<file path="src/rtl/imem_loader_pkg.sv">
// Shared types and constants for the instruction-memory boot loader.
// The word-to-address helper matches the shift used by the instruction RAM.
package imem_loader_pkg;

    typedef enum logic [2:0] {
        ST_IDLE  = 3'd0,
        ST_HDR   = 3'd1,
        ST_LOAD  = 3'd2,
        ST_WRITE = 3'd3,
        ST_CSUM  = 3'd4,
        ST_DONE  = 3'd5,
        ST_ERR   = 3'd6
    } state_e;

    localparam int BYTES_PER_WORD = 4;
    localparam int WORD_SHIFT     = 2;

    function automatic logic [31:0] word_to_addr(input logic [31:0] base, input logic [31:0] idx);
        return base + (idx << WORD_SHIFT);
    endfunction

endpackage

</file>
<file path="src/rtl/imem_loader_byte_to_word_asm.sv">
// Little-endian byte-to-word assembler. word_valid_o pulses combinationally with
// the fourth accepted byte so the controller can act on that same transfer.
module byte_to_word_asm
    import imem_loader_pkg::*;
(
    input  logic        clk,
    input  logic        rst_n,
    input  logic        clear_i,
    input  logic [7:0]  byte_i,
    input  logic        xfer_i,
    output logic [31:0] word_o,
    output logic        word_valid_o
);

    logic [1:0]  cnt_q, cnt_d;
    logic [23:0] buf_q, buf_d;

    // Byte counter and lower-byte buffer next state
    always_comb begin
        cnt_d = cnt_q;
        buf_d = buf_q;
        if (clear_i) begin
            cnt_d = 2'd0;
            buf_d = 24'd0;
        end else if (xfer_i) begin
            case (cnt_q)
                2'd0:    buf_d[7:0]   = byte_i;
                2'd1:    buf_d[15:8]  = byte_i;
                2'd2:    buf_d[23:16] = byte_i;
                default: buf_d        = buf_q;
            endcase
            cnt_d = cnt_q + 2'd1;
        end else begin
            cnt_d = cnt_q;
        end
    end

    // Assembler state registers
    always_ff @(posedge clk or negedge rst_n) begin
        if (!rst_n) begin
            cnt_q <= 2'd0;
            buf_q <= 24'd0;
        end else begin
            cnt_q <= cnt_d;
            buf_q <= buf_d;
        end
    end

    assign word_o       = {byte_i, buf_q};
    assign word_valid_o = xfer_i && !clear_i && (cnt_q == 2'(BYTES_PER_WORD - 1));

endmodule

</file>
<file path="src/rtl/imem_loader.sv">
// Boot-time instruction RAM writer: header count, N words, checksum trailer.
// Holds the CPU in reset until an image with a matching checksum is loaded.
module imem_loader
    import imem_loader_pkg::*;
#(
    parameter logic [31:0] BASE_ADDR = 32'h0000_0000,
    parameter int          MAX_WORDS = 2048
) (
    input  logic        clk,
    input  logic        rst_n,
    input  logic        start_i,
    input  logic [7:0]  byte_data_i,
    input  logic        byte_valid_i,
    output logic        byte_ready_o,
    output logic [31:0] addr_imem_ram_o,
    output logic [31:0] wr_instr_imem_ram_o,
    output logic        wr_en_imem_ram_o,
    output logic        busy_o,
    output logic        done_o,
    output logic        err_o,
    output logic        cpu_rst_n_o
);

    localparam int IDX_W = $clog2(MAX_WORDS) + 1;

    state_e             state_q, state_d;
    logic [IDX_W-1:0]   idx_q, idx_d;
    logic [IDX_W-1:0]   cnt_q, cnt_d;
    logic [31:0]        csum_q, csum_d;
    logic [31:0]        addr_q, addr_d;
    logic [31:0]        instr_q, instr_d;
    logic               wr_en_q, wr_en_d;
    logic               busy_q, busy_d;
    logic               done_q, done_d;
    logic               err_q, err_d;
    logic               cpu_rst_n_q, cpu_rst_n_d;
    logic               xfer_s;
    logic               clear_s;
    logic               word_valid_s;
    logic [31:0]        word_s;

    assign byte_ready_o = (state_q == ST_HDR) || (state_q == ST_LOAD) || (state_q == ST_CSUM);
    assign xfer_s       = byte_valid_i && byte_ready_o;
    assign clear_s      = start_i && ((state_q == ST_IDLE) || (state_q == ST_DONE) || (state_q == ST_ERR));

    byte_to_word_asm u_asm (
        .clk          (clk),
        .rst_n        (rst_n),
        .clear_i      (clear_s),
        .byte_i       (byte_data_i),
        .xfer_i       (xfer_s),
        .word_o       (word_s),
        .word_valid_o (word_valid_s)
    );

    // Load sequencer: next state plus next values of every registered output
    always_comb begin
        state_d     = state_q;
        idx_d       = idx_q;
        cnt_d       = cnt_q;
        csum_d      = csum_q;
        addr_d      = addr_q;
        instr_d     = instr_q;
        wr_en_d     = 1'b0;
        done_d      = done_q;
        err_d       = err_q;
        cpu_rst_n_d = cpu_rst_n_q;
        case (state_q)
            ST_IDLE, ST_DONE, ST_ERR: begin
                if (clear_s) begin
                    state_d     = ST_HDR;
                    idx_d       = '0;
                    csum_d      = 32'd0;
                    done_d      = 1'b0;
                    err_d       = 1'b0;
                    cpu_rst_n_d = 1'b0;
                end else begin
                    state_d = state_q;
                end
            end
            ST_HDR: begin
                if (word_valid_s) begin
                    cnt_d = word_s[IDX_W-1:0];
                    if (word_s == 32'd0) begin
                        state_d = ST_CSUM;
                    end else if (word_s > 32'(MAX_WORDS)) begin
                        state_d = ST_ERR;
                        err_d   = 1'b1;
                    end else begin
                        state_d = ST_LOAD;
                    end
                end else begin
                    state_d = ST_HDR;
                end
            end
            ST_LOAD: begin
                if (word_valid_s) begin
                    instr_d = word_s;
                    csum_d  = csum_q + word_s;
                    addr_d  = word_to_addr(BASE_ADDR, 32'(idx_q));
                    wr_en_d = 1'b1;
                    state_d = ST_WRITE;
                end else begin
                    state_d = ST_LOAD;
                end
            end
            ST_WRITE: begin
                idx_d = idx_q + IDX_W'(1);
                if ((idx_q + IDX_W'(1)) == cnt_q) begin
                    state_d = ST_CSUM;
                end else begin
                    state_d = ST_LOAD;
                end
            end
            ST_CSUM: begin
                if (word_valid_s) begin
                    if (word_s == csum_q) begin
                        state_d     = ST_DONE;
                        done_d      = 1'b1;
                        cpu_rst_n_d = 1'b1;
                    end else begin
                        state_d = ST_ERR;
                        err_d   = 1'b1;
                    end
                end else begin
                    state_d = ST_CSUM;
                end
            end
            default: begin
                state_d = ST_IDLE;
            end
        endcase
        busy_d = (state_d == ST_HDR) || (state_d == ST_LOAD) ||
                 (state_d == ST_WRITE) || (state_d == ST_CSUM);
    end

    // State and output registers
    always_ff @(posedge clk or negedge rst_n) begin
        if (!rst_n) begin
            state_q     <= ST_IDLE;
            idx_q       <= '0;
            cnt_q       <= '0;
            csum_q      <= 32'd0;
            addr_q      <= 32'd0;
            instr_q     <= 32'd0;
            wr_en_q     <= 1'b0;
            busy_q      <= 1'b0;
            done_q      <= 1'b0;
            err_q       <= 1'b0;
            cpu_rst_n_q <= 1'b0;
        end else begin
            state_q     <= state_d;
            idx_q       <= idx_d;
            cnt_q       <= cnt_d;
            csum_q      <= csum_d;
            addr_q      <= addr_d;
            instr_q     <= instr_d;
            wr_en_q     <= wr_en_d;
            busy_q      <= busy_d;
            done_q      <= done_d;
            err_q       <= err_d;
            cpu_rst_n_q <= cpu_rst_n_d;
        end
    end

    assign addr_imem_ram_o     = addr_q;
    assign wr_instr_imem_ram_o = instr_q;
    assign wr_en_imem_ram_o    = wr_en_q;
    assign busy_o              = busy_q;
    assign done_o              = done_q;
    assign err_o               = err_q;
    assign cpu_rst_n_o         = cpu_rst_n_q;

endmodule

</file>
<file path="config.mk">
export PLATFORM = ihp-sg13g2
export DESIGN_NAME = imem_loader
export DESIGN_NICKNAME = d
export VERILOG_FILES = /design/src/rtl/imem_loader_pkg.sv /design/src/rtl/imem_loader_byte_to_word_asm.sv /design/src/rtl/imem_loader.sv
export SDC_FILE = /design/constraint.sdc
export NUM_CORES = 1
export LEC_CHECK = 0
export BUFFER_PORTS_ARGS = -buffer_cell sg13g2_buf_2
export CAP_MARGIN = 10
export CORE_ASPECT_RATIO = 0.8
export CORE_UTILIZATION = 44
export DETAILED_ROUTE_END_ITERATION = 16
export PLACE_DENSITY = 0.61
export SLEW_MARGIN = 20
export SYNTH_ARGS = -nofsm -noshare
export SYNTH_HDL_FRONTEND = slang
export SYNTH_SLANG_ARGS = --single-unit
</file>
<file path="constraint.sdc">
create_clock -name clk -period 6.1 [get_ports clk]
set_input_delay 0.305 -clock clk [delete_from_list [all_inputs] [get_ports clk]]
set_output_delay 0.305 -clock clk [all_outputs]
set_load 0.01 [all_outputs]
</file>
<file path="ihp-sg13g2_excerpts/config.mk">
# From ihp-sg13g2/config.mk (excerpt)
# The design's config.mk overrides what is set with ?=.
export DONT_USE_CELLS += \
sg13g2_lgcp_1 \
sg13g2_sighold \
sg13g2_slgcp_1 \
sg13g2_dfrbp_2
export IO_PLACER_V ?= Metal2
export IO_PLACER_H ?= Metal3
export CORE_MARGIN ?= 17.5
export PLACE_DENSITY ?= 0.65
export MIN_ROUTING_LAYER    ?= Metal2
export MAX_ROUTING_LAYER    ?= Metal5
</file>
<file path="ihp-sg13g2_excerpts/tech.lef">
# From ihp-sg13g2/lef/sg13g2_tech.lef (excerpt)
LAYER Metal2
  TYPE ROUTING ;
  DIRECTION VERTICAL ;
  PITCH 0.48 ;
  WIDTH 0.20 ;
END Metal2
LAYER Metal3
  TYPE ROUTING ;
  DIRECTION HORIZONTAL ;
  PITCH 0.42 ;
  WIDTH 0.20 ;
END Metal3
LAYER Metal4
  TYPE ROUTING ;
  DIRECTION VERTICAL ;
  PITCH 0.48 ;
  WIDTH 0.20 ;
END Metal4
LAYER Metal5
  TYPE ROUTING ;
  DIRECTION HORIZONTAL ;
  PITCH 0.42 ;
  WIDTH 0.20 ;
END Metal5
# From ihp-sg13g2/lef/sg13g2_stdcell.lef (excerpt)
SITE CoreSite
  CLASS CORE ;
  SIZE 0.48 BY 3.78 ;
END CoreSite
</file>
<file path="ihp-sg13g2_excerpts/setRC.tcl">
# From ihp-sg13g2/setRC.tcl (excerpt)
# Resistance in kohm and capacitance in pF, per um of wire. Final timing uses extracted values instead.
set_layer_rc -layer Metal2 -resistance 2.53519E-03 -capacitance 1.69121E-04
set_layer_rc -layer Metal3 -resistance 1.54329E-03 -capacitance 1.82832E-04
set_layer_rc -layer Metal4 -resistance 6.31424E-04 -capacitance 1.66454E-04
set_layer_rc -layer Metal5 -resistance 6.84051E-04 -capacitance 8.57431E-05
set_wire_rc -signal -resistance 2.07259E-03 -capacitance 1.73072E-04
set_wire_rc -clock -resistance 2.48603E-03 -capacitance 1.44812E-04
</file>
<file path="ihp-sg13g2_excerpts/cells.lib">
/* An excerpt, not the whole library; the values are those that the flow read. It holds, for a
   selection of cell families, the type with the most total area after synthesis (run 1). Some cells
   of the worst setup path after synthesis (run 1) are included. Delay tables are given for some
   arcs of that path, cut to the rows and columns near its slews and loads. Of an arc's conditions,
   only those that set its delay on the path are kept. Other cells, attributes and tables are
   omitted. */
/* ihp-sg13g2/lib/sg13g2_stdcell_typ_1p20V_25C.lib */
library (sg13g2_stdcell_typ_1p20V_25C) {
  delay_model : table_lookup;
  capacitive_load_unit (1,pf);
  leakage_power_unit : "1pW";
  time_unit : "1ns";
  voltage_unit : "1V";
  nom_temperature : 25;
  nom_voltage : 1.2;
  operating_conditions (sg13g2_stdcell_typ_1p20V_25C) {
    process : 1;
    temperature : 25;
    voltage : 1.2;
  }
  lu_table_template (TIMING_DELAY_7x7ds1) {
    variable_1 : input_net_transition;
    variable_2 : total_output_net_capacitance;
  }
  cell (sg13g2_a221oi_1) {
    area : 14.5152;
    pin (Y) {
      direction : "output";
      function : "!((A1*A2)+(B1*B2)+C1)";
      timing () {
        related_pin : "B2";
        timing_sense : negative_unate;
        timing_type : combinational;
        when : "(A1 * !A2 * B1 * !C1)";
        cell_rise (TIMING_DELAY_7x7ds1) {
          index_1 ("0.0186, 0.0966");
          index_2 ("0.001, 0.0234");
          values ( \
            "0.107336, 0.3069", \
            "0.136267, 0.33759" \
          );
        }
      }
      timing () {
        related_pin : "C1";
        timing_sense : negative_unate;
        timing_type : combinational;
        when : "(!A1 * !A2 * B1 * !B2)";
        cell_rise (TIMING_DELAY_7x7ds1) {
          index_1 ("0.0966, 0.174");
          index_2 ("0.001, 0.0234");
          values ( \
            "0.0892334, 0.26018", \
            "0.109292, 0.292247" \
          );
        }
      }
    }
    pin (A1) {
      direction : "input";
      capacitance : 0.00296655;
    }
    pin (A2) {
      direction : "input";
      capacitance : 0.00300247;
    }
    pin (B1) {
      direction : "input";
      capacitance : 0.00292453;
    }
    pin (B2) {
      direction : "input";
      capacitance : 0.00302059;
    }
    pin (C1) {
      direction : "input";
      capacitance : 0.0028559;
    }
  }
  cell (sg13g2_buf_1) {
    area : 7.2576;
    cell_leakage_power : 110.317;
    pin (X) {
      direction : "output";
      function : "A";
    }
    pin (A) {
      direction : "input";
      capacitance : 0.00226339;
    }
  }
  cell (sg13g2_buf_4) {
    area : 14.5152;
    pin (X) {
      direction : "output";
      function : "A";
      timing () {
        related_pin : "A";
        timing_sense : positive_unate;
        timing_type : combinational;
        cell_fall (TIMING_DELAY_7x7ds1) {
          index_1 ("0.0186, 0.0966, 0.174");
          index_2 ("0.001, 0.0936");
          values ( \
            "0.0624446, 0.126646", \
            "0.0998451, 0.165055", \
            "0.124525, 0.191821" \
          );
        }
      }
    }
    pin (A) {
      direction : "input";
      capacitance : 0.00370215;
    }
  }
  cell (sg13g2_dfrbpq_1) {
    area : 48.9888;
    cell_leakage_power : 510.516;
    pin (Q) {
      direction : "output";
      function : "IQ";
      timing () {
        related_pin : "CLK";
        timing_sense : non_unate;
        timing_type : rising_edge;
        cell_fall (TIMING_DELAY_7x7ds1) {
          index_1 ("0.0186, 0.0966");
          index_2 ("0.001, 0.0234, 0.039");
          values ( \
            "0.154285, 0.209118, 0.243731", \
            "0.191894, 0.246853, 0.281603" \
          );
        }
      }
    }
    pin (CLK) {
      direction : "input";
      capacitance : 0.00276968;
    }
    pin (D) {
      direction : "input";
      capacitance : 0.00141962;
    }
    pin (RESET_B) {
      direction : "input";
      capacitance : 0.00508666;
    }
    ff (IQ,IQN) {
      clear : "RESET_B'";
      clocked_on : "CLK";
      next_state : "D";
    }
  }
  cell (sg13g2_mux2_1) {
    area : 18.144;
    cell_leakage_power : 246.339;
    pin (X) {
      direction : "output";
      function : "(!S*A0)+(S*A1)";
    }
    pin (A0) {
      direction : "input";
      capacitance : 0.00278055;
    }
    pin (A1) {
      direction : "input";
      capacitance : 0.00288461;
    }
    pin (S) {
      direction : "input";
      capacitance : 0.00505031;
    }
  }
  cell (sg13g2_o21ai_1) {
    area : 9.072;
    cell_leakage_power : 126.64;
    pin (Y) {
      direction : "output";
      function : "!((A1+A2)*B1)";
      timing () {
        related_pin : "A1";
        timing_sense : negative_unate;
        timing_type : combinational;
        cell_fall (TIMING_DELAY_7x7ds1) {
          index_1 ("0.174, 0.3294, 0.6408");
          index_2 ("0.001, 0.0234, 0.039");
          values ( \
            "0.089886, 0.206298, 0.274053", \
            "0.11147, 0.254549, 0.329951", \
            "0.137592, 0.328458, 0.419869" \
          );
        }
      }
    }
    pin (A1) {
      direction : "input";
      capacitance : 0.00337155;
    }
    pin (A2) {
      direction : "input";
      capacitance : 0.0033406;
    }
    pin (B1) {
      direction : "input";
      capacitance : 0.00320963;
    }
  }
  cell (sg13g2_xnor2_1) {
    area : 14.5152;
    cell_leakage_power : 194.767;
    pin (Y) {
      direction : "output";
      function : "!(A^B)";
      timing () {
        related_pin : "B";
        timing_sense : positive_unate;
        timing_type : combinational;
        when : "A";
        cell_fall (TIMING_DELAY_7x7ds1) {
          index_1 ("0.0186, 0.0966");
          index_2 ("0.001, 0.0234");
          values ( \
            "0.0719399, 0.16319", \
            "0.103958, 0.197621" \
          );
        }
      }
    }
    pin (A) {
      direction : "input";
      capacitance : 0.00562179;
    }
    pin (B) {
      direction : "input";
      capacitance : 0.00508831;
    }
  }
}
</file>
After elaboration in Yosys (flattened, before gate mapping) --
Index checks and enable logic that the tools add are counted. W data, S select, Z words.
Operators by class: div/mod/pow operators 0, eq/ne operators 23, multiply operators 0, reduce and logical (&&, ||, !) cells 33, shift operators 0, mux-type cells 33, $lt $le $gt $ge 1, add/subtract/negate cells 3, bitwise gates (word level) 0
Operators with widths (count):
- $mux W32 | 2
- $pmux W32 S2 | 1
- $mux W24 | 2
- $add A32 B32 Y32 | 1
- $eq A32 B32 Y1 | 1
- $gt A32 B12 Y1 const B | 1
- $logic_not A32 Y1 | 1
- $mux W8 | 3
- $pmux W12 S2 | 1
- $mux W3 | 6
- $pmux W3 S5 | 1
- $reduce_bool A2 Y1 | 7
- $add A12 B1 Y12 const B | 1
- $eq A12 B12 Y1 | 1
- $eq A3 B2 Y1 const B | 4
- $eq A3 B3 Y1 const B | 4
- $mux W12 | 1
- $ne A2 B1 Y1 const B | 6
- $reduce_and A2 Y1 | 6
- $mux W1 | 11
- $logic_or A1 B1 Y1 | 7
- $reduce_and A7 Y1 | 1
- $eq A3 B1 Y1 const B | 2
- $mux W2 | 3
- other kinds (14) | 19
Word-level totals: register bits after elaboration 133, input port bits 12, bits in writable memories 0, word-level logic and storage cells 107, memories 0, output and inout bits 70, bits in read-only memories 0, bits in latches 0

Longest topological paths before layout --
Gate-level depths: netlist (run 1).
depth in word-level cells 13, depth in mapped cells 17, depth with buffers taken out 12

Cells and area by module --
From an unflattened synthesis (run 1), not the netlist that was laid out.
Second synthesis, totals: cell total of the unflattened synthesis 1010, area total of the unflattened synthesis 15356.2 um^2
By module, submodules not included:
- imem_loader | cells an instance 903, sequential area each 5241.8 um^2, times used 1, area each 13135.3 um^2
- byte_to_word_asm | cells an instance 107, sequential area each 1273.7 um^2, times used 1, area each 2220.8 um^2

Worst setup path after synthesis (run 1) --
OpenSTA, ideal clock, no wires.
path type register to register, start register csum_q[0], end register csum_q[19], data required time 5.981 ns, setup slack 4.157 ns, period minus slack after synthesis 1.943 ns, buffers on the path 2, data arrival time 1.824 ns, stages on the path, launching flop included 15, library setup time 0.119 ns, path through dfrbpq_1 -> buf_8 -> a21o_1 -> a21oi_2 -> a22oi_1 -> buf_4 -> a221oi_1 -> o21ai_1 -> a221oi_1 -> o21ai_1 -> a221oi_1 -> a21oi_1 -> xnor2_1 -> a21o_1 -> a21o_1
Between the ends: cells in the longest elaborated chain, start to end 3
Ends and longest elaborated chain:
- start, declared | line imem_loader.sv:29 | logic [31:0] csum_q, csum_d;
- start signal, assigned | line imem_loader.sv:155 | csum_q <= csum_d;
- $add A32 B32 Y32 | line imem_loader.sv:99 | csum_d = csum_q + word_s;
- $mux W32 | line imem_loader.sv:97 | if (word_valid_s) begin
- $pmux W32 S2 | line imem_loader.sv:68 | case (state_q)
No other way between the ends. The select of a mux whose other input is x is not followed. A chain may end at the register's enable or synchronous reset.

Final worst setup path (run 1) --
start register state_q[0], end register csum_q[5]
Between the ends: cells in the longest elaborated chain, start to end 9, elaborated cells on any way between the ends 21, those cells by class eq/ne: 7; mux: 1; reduce/logical: 13
Ends and longest elaborated chain:
- start, declared | line imem_loader.sv:26 | state_e state_q, state_d;
- start signal, assigned | line imem_loader.sv:152 | state_q <= state_d;
- $eq A3 B3 Y1 / $logic_not A3 Y1 (equally long branches) | line imem_loader.sv:44, imem_loader.sv:68
- $logic_or A1 B1 Y1 (2 in a row) | line imem_loader.sv:44 | assign clear_s = start_i && ((state_q == ST_IDLE) || (state_q == ST_DONE) || (state_q == ST_ERR));
- $logic_and A1 B1 Y1 | line imem_loader.sv:44
- $logic_not A1 Y1 | line imem_loader_byte_to_word_asm.sv:50 | assign word_valid_o = xfer_i && !clear_i && (cnt_q == 2'(BYTES_PER_WORD - 1));
- $logic_and A1 B1 Y1 (2 in a row) | line imem_loader_byte_to_word_asm.sv:50
- $ne A2 B1 Y1 (no source line)
- $reduce_and A3 Y1 (no source line)
Several ways; a longest one is shown, not always the timed one.

Cells and area after synthesis (run 1), for the excerpt's cell types --
Instances and area:
- dfrbpq_1 | count 133, area 6515.5 um^2
- mux2_1 | count 71, area 1288.2 um^2
- o21ai_1 | count 101, area 916.3 um^2
- xnor2_1 | count 43, area 624.2 um^2
- buf_1 | count 78, area 566.1 um^2
- a221oi_1 | count 7, area 101.6 um^2
- buf_4 | count 3, area 43.5 um^2
- types not in the excerpt (27) | count 496, area 4756.7 um^2
- all cells | count 932, area 14812.1 um^2

Slew, load and delay along the worst setup path after synthesis (run 1) --
OpenSTA, ideal clock, no wires.
Start of the path: path type register to register, launch clock arrival 0.0000 ns
Arc by arc:
- dfrbpq_1 | timing arc CLK->Q, edges rise->fall, input slew 0.0000 ns, fanout 1, load capacitance 0.0084 pF, cell delay 0.1635 ns
- buf_8 | timing arc A->X, edges fall->fall, input slew 0.0358 ns, fanout 6, load capacitance 0.0196 pF, cell delay 0.0778 ns
- a21o_1 | timing arc A2->X, edges fall->fall, input slew 0.0235 ns, fanout 1, load capacitance 0.0060 pF, cell delay 0.1169 ns
- a21oi_2 | timing arc A2->Y, edges fall->rise, input slew 0.0366 ns, fanout 3, load capacitance 0.0118 pF, cell delay 0.0895 ns
- a22oi_1 | timing arc A1->Y, edges rise->fall, input slew 0.0759 ns, fanout 1, load capacitance 0.0036 pF, cell delay 0.0794 ns
- buf_4 | timing arc A->X, edges fall->fall, input slew 0.0566 ns, fanout 6, load capacitance 0.0200 pF, cell delay 0.0939 ns
- a221oi_1 | timing arc A1->Y, edges fall->rise, input slew 0.0314 ns, fanout 4, load capacitance 0.0147 pF, cell delay 0.2341 ns
- o21ai_1 | timing arc A1->Y, edges rise->fall, input slew 0.2499 ns, fanout 4, load capacitance 0.0129 pF, cell delay 0.1691 ns
- a221oi_1 | timing arc C1->Y, edges fall->rise, input slew 0.1191 ns, fanout 3, load capacitance 0.0095 pF, cell delay 0.1612 ns
- o21ai_1 | timing arc A2->Y, edges rise->fall, input slew 0.1876 ns, fanout 2, load capacitance 0.0060 pF, cell delay 0.1043 ns
- a221oi_1 | timing arc B2->Y, edges fall->rise, input slew 0.0658 ns, fanout 1, load capacitance 0.0030 pF, cell delay 0.1423 ns
- a21oi_1 | timing arc B1->Y, edges rise->fall, input slew 0.1086 ns, fanout 1, load capacitance 0.0051 pF, cell delay 0.0604 ns
- xnor2_1 | timing arc B->Y, edges fall->fall, input slew 0.0559 ns, fanout 2, load capacitance 0.0056 pF, cell delay 0.1062 ns
- a21o_1 | timing arc A2->X, edges fall->fall, input slew 0.0544 ns, fanout 1, load capacitance 0.0028 pF, cell delay 0.1200 ns
- a21o_1 | timing arc A2->X, edges fall->fall, input slew 0.0272 ns, fanout 1, load capacitance 0.0014 pF, cell delay 0.1052 ns
End of the path: data arrival time 1.8238 ns, data required time 5.9811 ns, setup slack 4.1573 ns

==> results.txt, run 1 <==
- Setup repair after global routing left no endpoint under its margin.
* Effective utilization at floorplan: 0.446
- TritonCTS buffer count: 49
- Across all register-to-register paths, the minimum setup slack is approximately 3500 ps.
* Count of warnings emitted by yosys: 1
- The tightest min-delay check is of the in2async type.
- Setup crit start kind: register
- The tree is rooted in a sg13g2_buf_8.
* CTS H-Tree Depth: 5
- Area share of the largest cell type after synthesis: 0.440
* Die span in y: between 150 and 200 um
- The floorplan has 43 rows.
* Pin count of the biggest net entering global routing: 17
- For this run, the total global-route usage over all layers was measured as 0.0826.
* Final core area utilization: 0.495
- For this run, global-route usage on Metal3 was measured as 0.154.
- The worst-case IR drop observed on VDD is roughly 3.6 mV.
- At the pin with the least slew margin, the transition time is 637 ps.
* Vias in the first global route: between 6000 and 7000
- Global route overflow: 0
* Cell Area, Synth: roughly 15000 um^2
* Post-detailed-route count of antenna-violating nets: 0
* Area fraction in compound gates after synthesis: 0.135
- The routed design uses about 15000 um of Metal3 wire.
* Tap cells: 0
- In the global route stage, Metal4 resource usage came out at 0.
* Run status: complete, but fails checks
- The worst setup path is captured at a register.
- At the end of routability-driven placement, the weighted congestion stood at just over 0.5.
- Derived from the worst setup path, the maximum achievable clock frequency is approximately 390 MHz.
* Worst Path Class, Setup: reg2reg
- Post-DR vias/cell: roughly 6.4
- Clock-pin slew on the worst setup and hold paths: approximately 20 ps
* Leak Pwr: 1150 nW
* Initial antenna violation count: 0
- Hold violation count in the final report: 0
- Of the total synthesized cell area, the portion taken by XOR and XNOR cells is 0.0647.
- Routed via count: between 6000 and 7000
* Share of the yosys chip area belonging to registers: 0.440
* Top cells by area in the synthesized netlist: sg13g2_dfrbpq_1 (44%), sg13g2_mux2_1 (8.7%), sg13g2_o21ai_1 (6.2%)
- From synthesis to final layout, the design area changed by 11.1%.
- Number of antenna cells inserted: 0
- Headroom to the max-slew limit came out at 0.746.
- The first global-routing pass estimated 45900 um of wire.
- Data arrival, critical path: roughly 2800 ps
* I/O Pins: 82
- For this run, the leading register cell type out of synthesis is sg13g2_dfrbpq_1.
- In this run the power density over the cells is between 200 and 250 nW/um^2.
- The routed design uses between 300 and 400 um of Metal4 wire.
- Final setup fails: 0
- Synthesized area divided by synthesized cell count: ~16 um^2
* Cell type with the highest aggregate area in the netlist: sg13g2_dfrbpq_1
* Detailed placement HPWL: about 23000 um
- Count of state elements after synthesis: around 130
* Number of max-cap violations: 0
* Main combinational cell family by area after synthesis: simple AND/OR/NAND/NOR gates
- Filler Cell Count: 1892
- After floorplanning, the core was sized to cover 33200 um^2.
- NumNets Final: approximately 1000
- The count of pins over their slew limit came to 0.
- Number of gates given a new drive strength after cts: 0
- Number of remaining DRC errors: 0
- The die covers around 48000 um^2.
- Measured along the x axis, the die boundary spans ~240 um.
* Post CTS Setup Buffer Count: 0
- Max-fanout violation count: 1
- The layer flagged by global routing as most heavily used is Metal2.
- Of the total synthesized cell area, the portion taken by AND, OR, NAND and NOR gates is 0.188.
- STA puts the critical path data required time at 6360 ps.
- The final layout contains routed wiring with a total length of between 20000 and 30000 um.
- Number of port buffers: 61
- Share of the clock period used by the worst path after layout: 0.424
- In this run, the number of DRC markers left after iteration 0 of detailed routing was 340.
- In this run the deepest clock path goes through 3 buffers.
- Final worst clock skew: about 18 ps
- Final hold slack: approximately 150 ps
- The first detailed-routing pass ran for 4 iterations.
* Synth cell types: 34
- Failing checks: max-fanout violations
- After layout, the minimum clock period comes to approximately 2600 ps.
* Proportion of layout cells with a drive suffix above 1: 0.111
- TritonCTS built the clock tree.
- Global-route Metal2 utilization: 0.178
* Clock network latency to the later pin of the worst-skew pair: roughly 380 ps
- Sum of negative setup slack: 0 ps
* Hold buffer count at CTS: 0
* Average wire per standard cell: roughly 29 um
- Synthesis produced a netlist whose cell count is 932.
* Metal2 layer wirelength in the final routing: about 14000 um
- Of the post-synthesis cell area, the part taken by muxes is 0.0870.
- Clock sink count: about 130
- In this run the worst path has a maximum fanout of 8.
==> final timing paths <==
check | start | endpoint | depth (start not counted)
min in group clk | byte_data_i[7] | wr_instr_imem_ram_o[31]$_DFFE_PN0P_ | 2
worst max-delay path | state_q[0]$_DFF_PN0_ | csum_q[5]$_DFFE_PN0P_ | 14
max in group asynchronous | rst_n | wr_instr_imem_ram_o[23]$_DFFE_PN0P_ | 7
worst max register to register | state_q[0]$_DFF_PN0_ | csum_q[5]$_DFFE_PN0P_ | 14
worst min-delay path | rst_n | addr_imem_ram_o[8]$_DFFE_PN0P_ | 1
worst min register to register | wr_instr_imem_ram_o[28]$_DFFE_PN0P_ | wr_instr_imem_ram_o[28]$_DFFE_PN0P_ | 2
==> cell usage in the layout, fill, tap and decap left out, drive strengths merged, types with 10 or more instances in the layout <==
master / n
a21o: 34
a21oi: 40
a22oi: 17
and2: 27
buf: 183
dfrbpq: 133
inv: 34
mux2: 71
nand2: 77
nand3: 30
nand3b: 11
nand4: 11
nor2: 67
nor2b: 10
nor3: 32
nor4: 16
o21ai: 101
or2: 14
tielo: 20
xnor2: 43
xor2: 23
==> registers in the layout, indices dropped and copies added, names as in the netlist <==
register             flops
addr_imem_ram_o         12
busy_o                   1
cnt_q                   12
cpu_rst_n_o              1
csum_q                  32
err_o                    1
idx_q                   12
state_q                  3
u_asm.buf_q             24
u_asm.cnt_q              2
wr_en_imem_ram_o         1
wr_instr_imem_ram_o     32
==> cell families after synthesis <==
family,Yosys count
compound gates,199
xor+xnor,66
buf+inv,145
flops,133
mux,71
other cells,1
simple gates,317
==> where the power goes <==
part,internal (mW),switching [mW]
Combinational,0.393,0.438
Sequential,1.54,0.164
Clock,0.779,0.327
==> metrics by stage <==
| stage | cell area [um^2] | instances | setup slack (ps) | total power, mW |
|---|---|---|---|---|
| floorplan | 15000 | 951 | 4160 | 2.32 |
| global placement | 14900 | 969 | 3590 | 2.55 |
| detailed placement | 14900 | 969 | 3500 | 2.55 |
| CTS | 16500 | 1023 | 3490 | 3.66 |
| global route | 16500 | 1023 | 3280 | 3.82 |
| finish | 16500 | 1023 | 3510 | 3.64 |
==> Yosys cell counts, types with 7 or more instances <==
cell,n
sg13g2_nand4_1,11
sg13g2_a21oi_1,39
sg13g2_buf_2,23
sg13g2_nand2b_1,7
sg13g2_xnor2_1,43
sg13g2_nor2b_1,10
sg13g2_nor3_1,32
sg13g2_o21ai_1,101
sg13g2_or2_1,13
sg13g2_nand2_1,77
sg13g2_dfrbpq_1,133
sg13g2_a21o_1,34
sg13g2_buf_8,12
sg13g2_nor2_1,67
sg13g2_nor4_1,15
sg13g2_a22oi_1,17
sg13g2_and2_1,27
sg13g2_nand3b_1,11
sg13g2_inv_1,29
sg13g2_nand3_1,30
sg13g2_xor2_1,23
sg13g2_and3_1,7
sg13g2_a221oi_1,7
sg13g2_mux2_1,71
sg13g2_buf_1,78
==> per-layer routing <==
metal	up-vias	share of wire
Metal1	3423	-
Metal2	3046	0.47
Metal3	69	0.52
Metal4	0	0.013
Metal5	-	0
==> cell type report <==
class | instances | area (um^2) | area share
Clock buffer | 49 | 1500 | 0.0914
Clock inverter | 5 | 27.2 | 0.00165
Inverter | 29 | 158 | 0.00959
Multi-Input combinational cell | 653 | 7030 | 0.427
Sequential cell | 133 | 6520 | 0.396
Tie cell | 20 | 145 | 0.00882
Timing Repair Buffer | 134 | 1080 | 0.0658
==> worst max-delay path, cell delays in order, from the launching register on <==
cell	delay, ps
sg13g2_dfrbpq_1	210
sg13g2_inv_1	140
sg13g2_and3_1	140
sg13g2_a21oi_1	90
sg13g2_and2_1	160
sg13g2_nand3_1	270
sg13g2_nor2_1	130
sg13g2_nand2_1	210
sg13g2_inv_1	190
sg13g2_nor2_1	170
sg13g2_buf_1	180
sg13g2_buf_1	160
sg13g2_buf_1	180
sg13g2_a21o_1	140
sg13g2_a21o_1	110
Power figures use the tool's default switching activity.
==> run 2: changes to the inputs <==
==> constraint.sdc (replaced) <==
create_clock -name clk -period 2.45 [get_ports clk]
set_input_delay 0.1225 -clock clk [delete_from_list [all_inputs] [get_ports clk]]
set_output_delay 0.1225 -clock clk [all_outputs]
set_load 0.01 [all_outputs]
==> results.txt, run 2 (synthesis results as in run 1) <==
- The clock tree from TritonCTS was done (unchanged).
- The cell at the slowest stage of the critical path is sg13g2_dfrbpq_1 (was sg13g2_nand3_1).
* Clock-pin slew on the worst setup and hold paths: 20 ps (about the same)
* Setup crit start kind: register (unchanged)
- Critical Path Fanout Max: 6 (was 8)
- The total of max-cap violations is 0 (unchanged).
* Buffers from clock root to sink, at most: 3 (unchanged)
* Average wire per standard cell: 29.0 um (was 28.5 um)
- Clock network latency to the later pin of the worst-skew pair: 380 ps (about the same)
* Tap cells: 0 (unchanged)
* Share of the clock period used by the worst path after layout: 0.928 (was 0.424)
- Die span in y: 199 um (unchanged)
* Data arrival, critical path: 2520 ps (was 2840 ps)
- Routed via count: 6680 (was 6538)
- The most common cell after layout, fill and taps aside was sg13g2_dfrbpq_1 (unchanged).
* Max-fanout violation count: 1 (unchanged)
- Initial antenna violation count: 0 (unchanged)
- The worst ir drop on vdd was 4.72 mV (was 3.60 mV).
* Floorplan die width: 240 um (unchanged)
- Placement-stage cell area: 15000 um^2 (was 14900 um^2)
- Failing checks: max-fanout violations (unchanged)
- The initial cell density of the core was 0.446 (unchanged).
* CTS H-Tree Depth: 5 (unchanged)
- The transition at the pin with the smallest max-transition slack came to 519 ps (was 637 ps).
- Worst Path Class, Setup: reg2reg (unchanged)
* Leak Pwr: 1140 nW (was 1150 nW)
- The critical path required time came to 2700 ps (was 6360 ps).
- The shortest period the worst path allows came to 2270 ps (was 2590 ps).
- Critical path capture point type: register (unchanged)
- Final estimated routing congestion in global placement: 0.513 (was 0.516)
- Worst slew margin relative to its limit: 0.793 (was 0.746)
- Run status: complete, but fails checks (unchanged)
* Detailed Route Iter0 Violations: 307 (was 340)
- The area used by sequential logic in the layout was 6520 um^2 (unchanged).
* Stage delay of the slowest cell on the critical path: 240 ps (was 270 ps)
- Hold violation count in the final report: 0 (unchanged)
- The count of port buffers added during placement is 61 (unchanged).
- The diode insertion count for antenna repair is 0 (unchanged).
- The mean number of vias per cell came to 6.42 (was 6.39).
- The final total negative setup slack was 0 ps (unchanged).
* Worst-case setup slack after placement: 203 ps (was 3500 ps)
* Number of optimization iterations in the first detailed-route pass: 5 (was 4)
- The worst clock skew is 12.4 ps (was 17.7 ps).
- The global-route usage over all layers was 0.0848 (was 0.0826).
- NumNets Final: 1049 (was 1032)
- Setup repair after global routing missed its margin: false (unchanged).
- The number of sinks on the clock net was 133 (unchanged).
- The placeable core area was 33200 um^2 (unchanged).
- The count of nets left with antenna violations after detail routing came to 0 (unchanged).
- I/O Pins: 82 (unchanged)
* Pins Over Slew Limit: 0 (unchanged)
* Area of the multi-input gates: 7040 um^2 (was 7030 um^2)
* Site Rows: 43 (unchanged)
- The residual DRC count came to 0 (unchanged).
* Area growth from synthesis to layout: 12.2% (was 11.1%)
* Final standard cell area without fillers: 16600 um^2 (was 16500 um^2)
- The worst-case setup margin in the final layout was 177 ps (was 3510 ps).
- The largest net degree at the start of global routing came to 17 (unchanged).
- Vias in the first global route: 7076 (was 6879)
- The library cell used as clock root buffer was sg13g2_buf_8 (unchanged).
- Chain of cells forming the critical path: buf_1 -> xnor2_1 -> nand4_1 -> nor4_1 -> nand4_1 -> nor4_2 -> buf_1 -> nand2_1 -> o21ai_1 -> nor2_1 -> o21ai_1 -> xnor2_1 -> nand2b_1 -> a21o_1 (was inv_1 -> and3_1 -> a21oi_1 -> and2_1 -> nand3_1 -> nor2_1 -> nand2_1 -> inv_1 -> nor2_1 -> buf_1 -> buf_1 -> buf_1 -> a21o_1 -> a21o_1)
- The detailed placer's ending HPWL came to 23100 um (was 22500 um).
- The total power divided by cell area was 550 nW/um^2 (was 221 nW/um^2).
* Filler Cell Count: 1913 (was 1892)
- The total power after layout is 9.13 mW (was 3.64 mW).
- The wire length of the first global-routing pass is 47000 um (was 45900 um).
- The maximum clock frequency was 440 MHz (was 387 MHz).
* TritonCTS buffer count: 49 (unchanged)
- Hold crit path type: in2reg (was in2async)
- Proportion of layout cells with a drive suffix above 1: 0.114 (was 0.111)
- The area enclosed by the die boundary is 47800 um^2 (unchanged).
- Final setup fails: 0 (unchanged)
- Total routed wirelength: 30100 um (was 29200 um)
- Top library cells by usage in the layout, fill and taps aside: sg13g2_dfrbpq_1 (133), sg13g2_o21ai_1 (101), sg13g2_buf_1 (84) (was sg13g2_dfrbpq_1 (133), sg13g2_o21ai_1 (101), sg13g2_nand2_1 (77)).
* Global route overflow: 0 (unchanged)
## run 2: final timing paths
| check | start | end | slack, ps | cells past startpoint |
|---|---|---|---|---|
| setup / recovery | u_asm.buf_q[0]$_DFFE_PN0P_ | busy_o$_DFF_PN0_ | 180 | 14 |
| hold / removal | byte_data_i[7] | wr_instr_imem_ram_o[31]$_DFFE_PN0P_ | 30 | 2 |
| setup reg to reg | u_asm.buf_q[0]$_DFFE_PN0P_ | busy_o$_DFF_PN0_ | 180 | 14 |
| hold reg to reg | wr_instr_imem_ram_o[13]$_DFFE_PN0P_ | wr_instr_imem_ram_o[13]$_DFFE_PN0P_ | 280 | 2 |
| max in group asynchronous | rst_n | u_asm.buf_q[6]$_DFFE_PN0P_ | 1350 | 5 |
| min in group asynchronous | rst_n | idx_q[6]$_DFFE_PN0P_ | 350 | 2 |
## run 2: what timing repair did
item / CTS / global route
gates resized for setup: 0 / 1
hold endpoints to repair: 3 / 1
endpoints found under the setup margin: 0 / 1
hold buffers: 1 / 1
setup buffers: 0 / 0
## run 2: cell type report
cell class | count | area share
clock buffer | 49 | 0.0905
clock inverter | 5 | 0.00164
inverter | 29 | 0.00950
multi-input combinational | 653 | 0.424
sequential | 133 | 0.392
tie | 20 | 0.00873
timing repair buffer | 151 | 0.0741
## run 2: report_power, final
part	internal, mW	switching, mW
clock	1.94	0.819
combinational	0.997	1.17
sequential	3.84	0.374
total	6.77	2.36
## run 2: per-layer routing
metal   vias to the layer above  wire length (um)  track usage
Metal1                     3458                 -            -
Metal4                        0               640      0.00140
Metal5                        -                 0            0
Metal3                      120             15300        0.157
Metal2                     3102             14200        0.182
## run 2: stage by stage
stage                     hold WS [ps]  std cells  utilization
after floorplan                    220        951            -
after global placement             272        984        0.453
after detailed placement           275        984        0.453
after CTS                         2.25       1039        0.499
after global routing              10.5       1040        0.500
final                             34.1       1040        0.500
## run 2: worst max-delay path, delay by kind of cell (launching register included)
family / cells / cell delay (ps)
DFF: 1 / 240
xor gates and xnor gates: 2 / 290
buffers and inverters: 2 / 320
AOI/OAI and AO/OA: 3 / 380
and+or+nand+nor: 7 / 910
==> run 3: changes to the inputs <==
--- a/config.mk
+++ b/config.mk
@@ -7,10 +7,10 @@
 export LEC_CHECK = 0
 export BUFFER_PORTS_ARGS = -buffer_cell sg13g2_buf_2
 export CAP_MARGIN = 10
-export CORE_ASPECT_RATIO = 0.8
 export CORE_UTILIZATION = 44
 export DETAILED_ROUTE_END_ITERATION = 16
 export PLACE_DENSITY = 0.61
+export SETUP_SLACK_MARGIN = 0.5
 export SLEW_MARGIN = 20
 export SYNTH_ARGS = -nofsm -noshare
 export SYNTH_HDL_FRONTEND = slang
==> results.txt, run 3 (synthesis results as in run 1) <==
- Hold violation count in the final report: 0 (unchanged)
- Total routed wirelength: 30100 um (about the same)
* Fmax achieved: 501 MHz (was 440 MHz)
- The largest net degree at the start of global routing was 17 (unchanged).
- The placed standard-cell area came to 15000 um^2 (about the same).
- Cell depth of the worst hold path: 2 (unchanged)
- Total global-route track usage: 0.0830 (was 0.0848)
- The residual DRC count came to 0 (unchanged).
* Failing checks: max-fanout violations (unchanged)
* Data arrival, critical path: 2260 ps (was 2520 ps)
- Critical path capture point type: register (unchanged)
- The dominant delay contributor by cell family on the critical path is compound AO/OA/AOI/OAI gates (was simple AND/OR/NAND/NOR gates).
* Setup repair after global routing missed its margin: true (was false)
* Run status: complete, but fails checks (unchanged)
- Global route overflow: 0 (unchanged)
* Initial antenna violation count: 0 (unchanged)
* Number of port buffers: 61 (unchanged)
- Reg2reg setup slack: 450 ps (was 180 ps)
- The die height is 218 um (was 199 um).
- Final estimated routing congestion in global placement: 0.514 (was 0.513)
* Chain of cells forming the critical path: xnor2_1 -> buf_1 -> or2_1 -> or4_2 -> o21ai_1 -> a221oi_1 -> buf_1 -> nor3_1 -> a221oi_1 -> a21oi_1 -> xnor2_1 -> a21o_1 -> a21o_1 (was buf_1 -> xnor2_1 -> nand4_1 -> nor4_1 -> nand4_1 -> nor4_2 -> buf_1 -> nand2_1 -> o21ai_1 -> nor2_1 -> o21ai_1 -> xnor2_1 -> nand2b_1 -> a21o_1)
- Final standard cell count with taps included and fillers excluded: 1106 (was 1040)
* Clock sink count: 133 (unchanged)
- Setup crit start kind: register (unchanged)
* Power per cell area: 533 nW/um^2 (was 550 nW/um^2)
- Part of the total power dissipated in the clock network: 0.297 (was 0.302)
* Buffers from clock root to sink, at most: 3 (unchanged)
- The post-synthesis to final-layout area growth was 17.2% (was 12.2%).
- Sum of negative setup slack: 0 ps (unchanged)
* Core ar.: 33200 um^2 (about the same)
- Routed via count: 6835 (was 6680)
* TritonCTS buffer count: 49 (unchanged)
- The switching power is 2.36 mW (about the same).
* Detailed placement HPWL: 22300 um (was 23100 um)
- The capture endpoint of the worst hold path was wr_instr_imem_ram_o[24]$_DFFE_PN0P_ (was wr_instr_imem_ram_o[31]$_DFFE_PN0P_).
- Number of max-cap violations: 0 (unchanged)
- Stage delay of the slowest cell on the critical path: 210 ps (was 240 ps)
* Number of antenna cells inserted: 0 (unchanged)
- The transition at the pin with the smallest max-transition slack was 536 ps (was 519 ps).
* Final core area utilization: 0.523 (was 0.500)
- Clock-pin slew on the worst setup and hold paths: 30 ps (was 20 ps)
* Tap cells: 0 (unchanged)
* I/O Pins: 82 (unchanged)
* Final hold slack: 51.7 ps (was 34.1 ps)
* Overall die area: 47700 um^2 (was 47800 um^2)
* Worst Reg2Reg Path Length in Cells: 13 (was 14)
- The final setup violation count is 0 (unchanged).
* CTS H-Tree Depth: 5 (unchanged)
* Hold Path Origin: byte_data_i[0] (was byte_data_i[7])
- Wire length of the first global-routing pass: 45800 um (was 47000 um)
- Top library cells by usage in the layout, fill and taps aside: sg13g2_buf_1 (119), sg13g2_dfrbpq_1 (115), sg13g2_o21ai_1 (101) (was sg13g2_dfrbpq_1 (133), sg13g2_o21ai_1 (101), sg13g2_buf_1 (84))
- The cell-internal power was 6.88 mW (was 6.77 mW).
- The launch point of the worst reg-to-reg path was csum_q[10]$_DFFE_PN0P_ (was u_asm.buf_q[0]$_DFFE_PN0P_).
* Sw frac: 0.255 (was 0.258)
- The mean number of vias per cell came to 6.18 (was 6.42).
- The capture instance of the worst register-to-register path is csum_q[19]$_DFFE_PN0P_ (was busy_o$_DFF_PN0_).
* Site Rows: 48 (was 43)
- The critical path required time is 2710 ps (was 2700 ps).
- The number of nets in the finished design came to 1115 (was 1049).
* Effective utilization at floorplan: 0.446 (about the same)
- Average wire per standard cell: 27.3 um (was 29.0 um)
* Minimum clock period: 2000 ps (was 2270 ps)
- Fraction of power consumed by combinational cells: 0.244 (was 0.237)
* Root Buffer: sg13g2_buf_8 (unchanged)
- The die width came to 218 um (was 240 um).
* Vias in the first global route: 6945 (was 7076)
- The largest driver fanout on the critical path was 7 (was 6).
* Pins Over Slew Limit: 0 (unchanged)
* Crit-path slowest cell: sg13g2_dfrbpq_2 (was sg13g2_dfrbpq_1)
* Most frequent standard cell in the layout excluding fill and tap cells: sg13g2_buf_1 (was sg13g2_dfrbpq_1)
- Placed cells: 981 (was 984)
- Share of the clock period used by the worst path after layout: 0.815 (was 0.928)
* Hold crit path type: in2reg (unchanged)
- Worst slew margin relative to its limit: 0.786 (was 0.793)
- Worst path buffer plus inverter count: 2 (unchanged)
- Peak supply drop: 9.54 mV (was 4.72 mV)
- Detailed Route Iter0 Violations: 353 (was 307)
* TritonCTS clock tree: done (unchanged)
* Clock network latency to the later pin of the worst-skew pair: 380 ps (about the same)
- The sequential share of power is 0.459 (was 0.461).
* Worst Path Class, Setup: reg2reg (unchanged)
- Final worst clock skew: 23.1 ps (was 12.4 ps)
- Post-detailed-route count of antenna-violating nets: 0 (unchanged)
- The max-fanout violation count came to 1 (unchanged).
- The ratio of cells with drive above 1 in the final layout is 0.172 (was 0.114).
* Final standard cell area without fillers: 17400 um^2 (was 16600 um^2)
- Number of optimization iterations in the first detailed-route pass: 5 (unchanged)
- The leakage power came to 1090 nW (was 1140 nW).
[run 3: routing by layer]
layer / part of all wire / vias up / GRT usage / wire length [um]
Metal1: - / 3576 / - / -
Metal2: 0.47 / 3112 / 0.185 / 14300
Metal3: 0.50 / 144 / 0.150 / 15000
Metal4: 0.028 / 3 / 0 / 838
Metal5: 0.00063 / - / 0 / 19
[run 3: what timing repair did]
item | in CTS | in global routing
setup endpoints to repair | 34 | 59
hold buffers | 0 | 3
setup buffers | 33 | 35
resized for setup | 39 | 36
hold endpoints to repair | 0 | 3
pin swaps | 22 | 41
[run 3: area by class of cell]
type / count / area [um^2]
tie: 20 / 145
sequential: 133 / 6550
multi-input combinational: 653 / 7150
timing repair buffer: 217 / 1830
inverter: 29 / 160
fill: 1897 / 15800
clock inverter: 5 / 27.2
clock buffer: 49 / 1500
[run 3: power by group through the flow]
stage	clock network, mW	registers (mW)	logic (mW)
after global placement	0	4.28	2.07
after global routing	2.89	4.31	2.49
after detailed placement	0	4.28	2.09
after floorplan	0	4.09	1.68
final	2.74	4.25	2.26
after CTS	2.77	4.27	2.17
[run 3: how the worst max path moves through the flow]
stage                                     from                endpoint  slack, ps  cells after the start
floorplan                csum_q[0]$_DFFE_PN0P_  csum_q[19]$_DFFE_PN0P_        510                     14
global placement    u_asm.buf_q[0]$_DFFE_PN0P_        busy_o$_DFF_PN0_        130                     13
detailed placement  u_asm.buf_q[0]$_DFFE_PN0P_        busy_o$_DFF_PN0_        170                     13
CTS                 u_asm.buf_q[0]$_DFFE_PN0P_        busy_o$_DFF_PN0_        460                     13
global route        u_asm.buf_q[8]$_DFFE_PN0P_        busy_o$_DFF_PN0_        310                     12
finish                  csum_q[10]$_DFFE_PN0P_  csum_q[19]$_DFFE_PN0P_        450                     13
[run 3: metrics by stage]
step / worst slack [ps] / total power, mW
3_5_place_dp: 172 / 6.37
3_3_place_gp: 135 / 6.34
6_report: 454 / 9.24
4_1_cts: 460 / 9.20
2_1_floorplan: 507 / 5.77
5_1_grt: 308 / 9.69
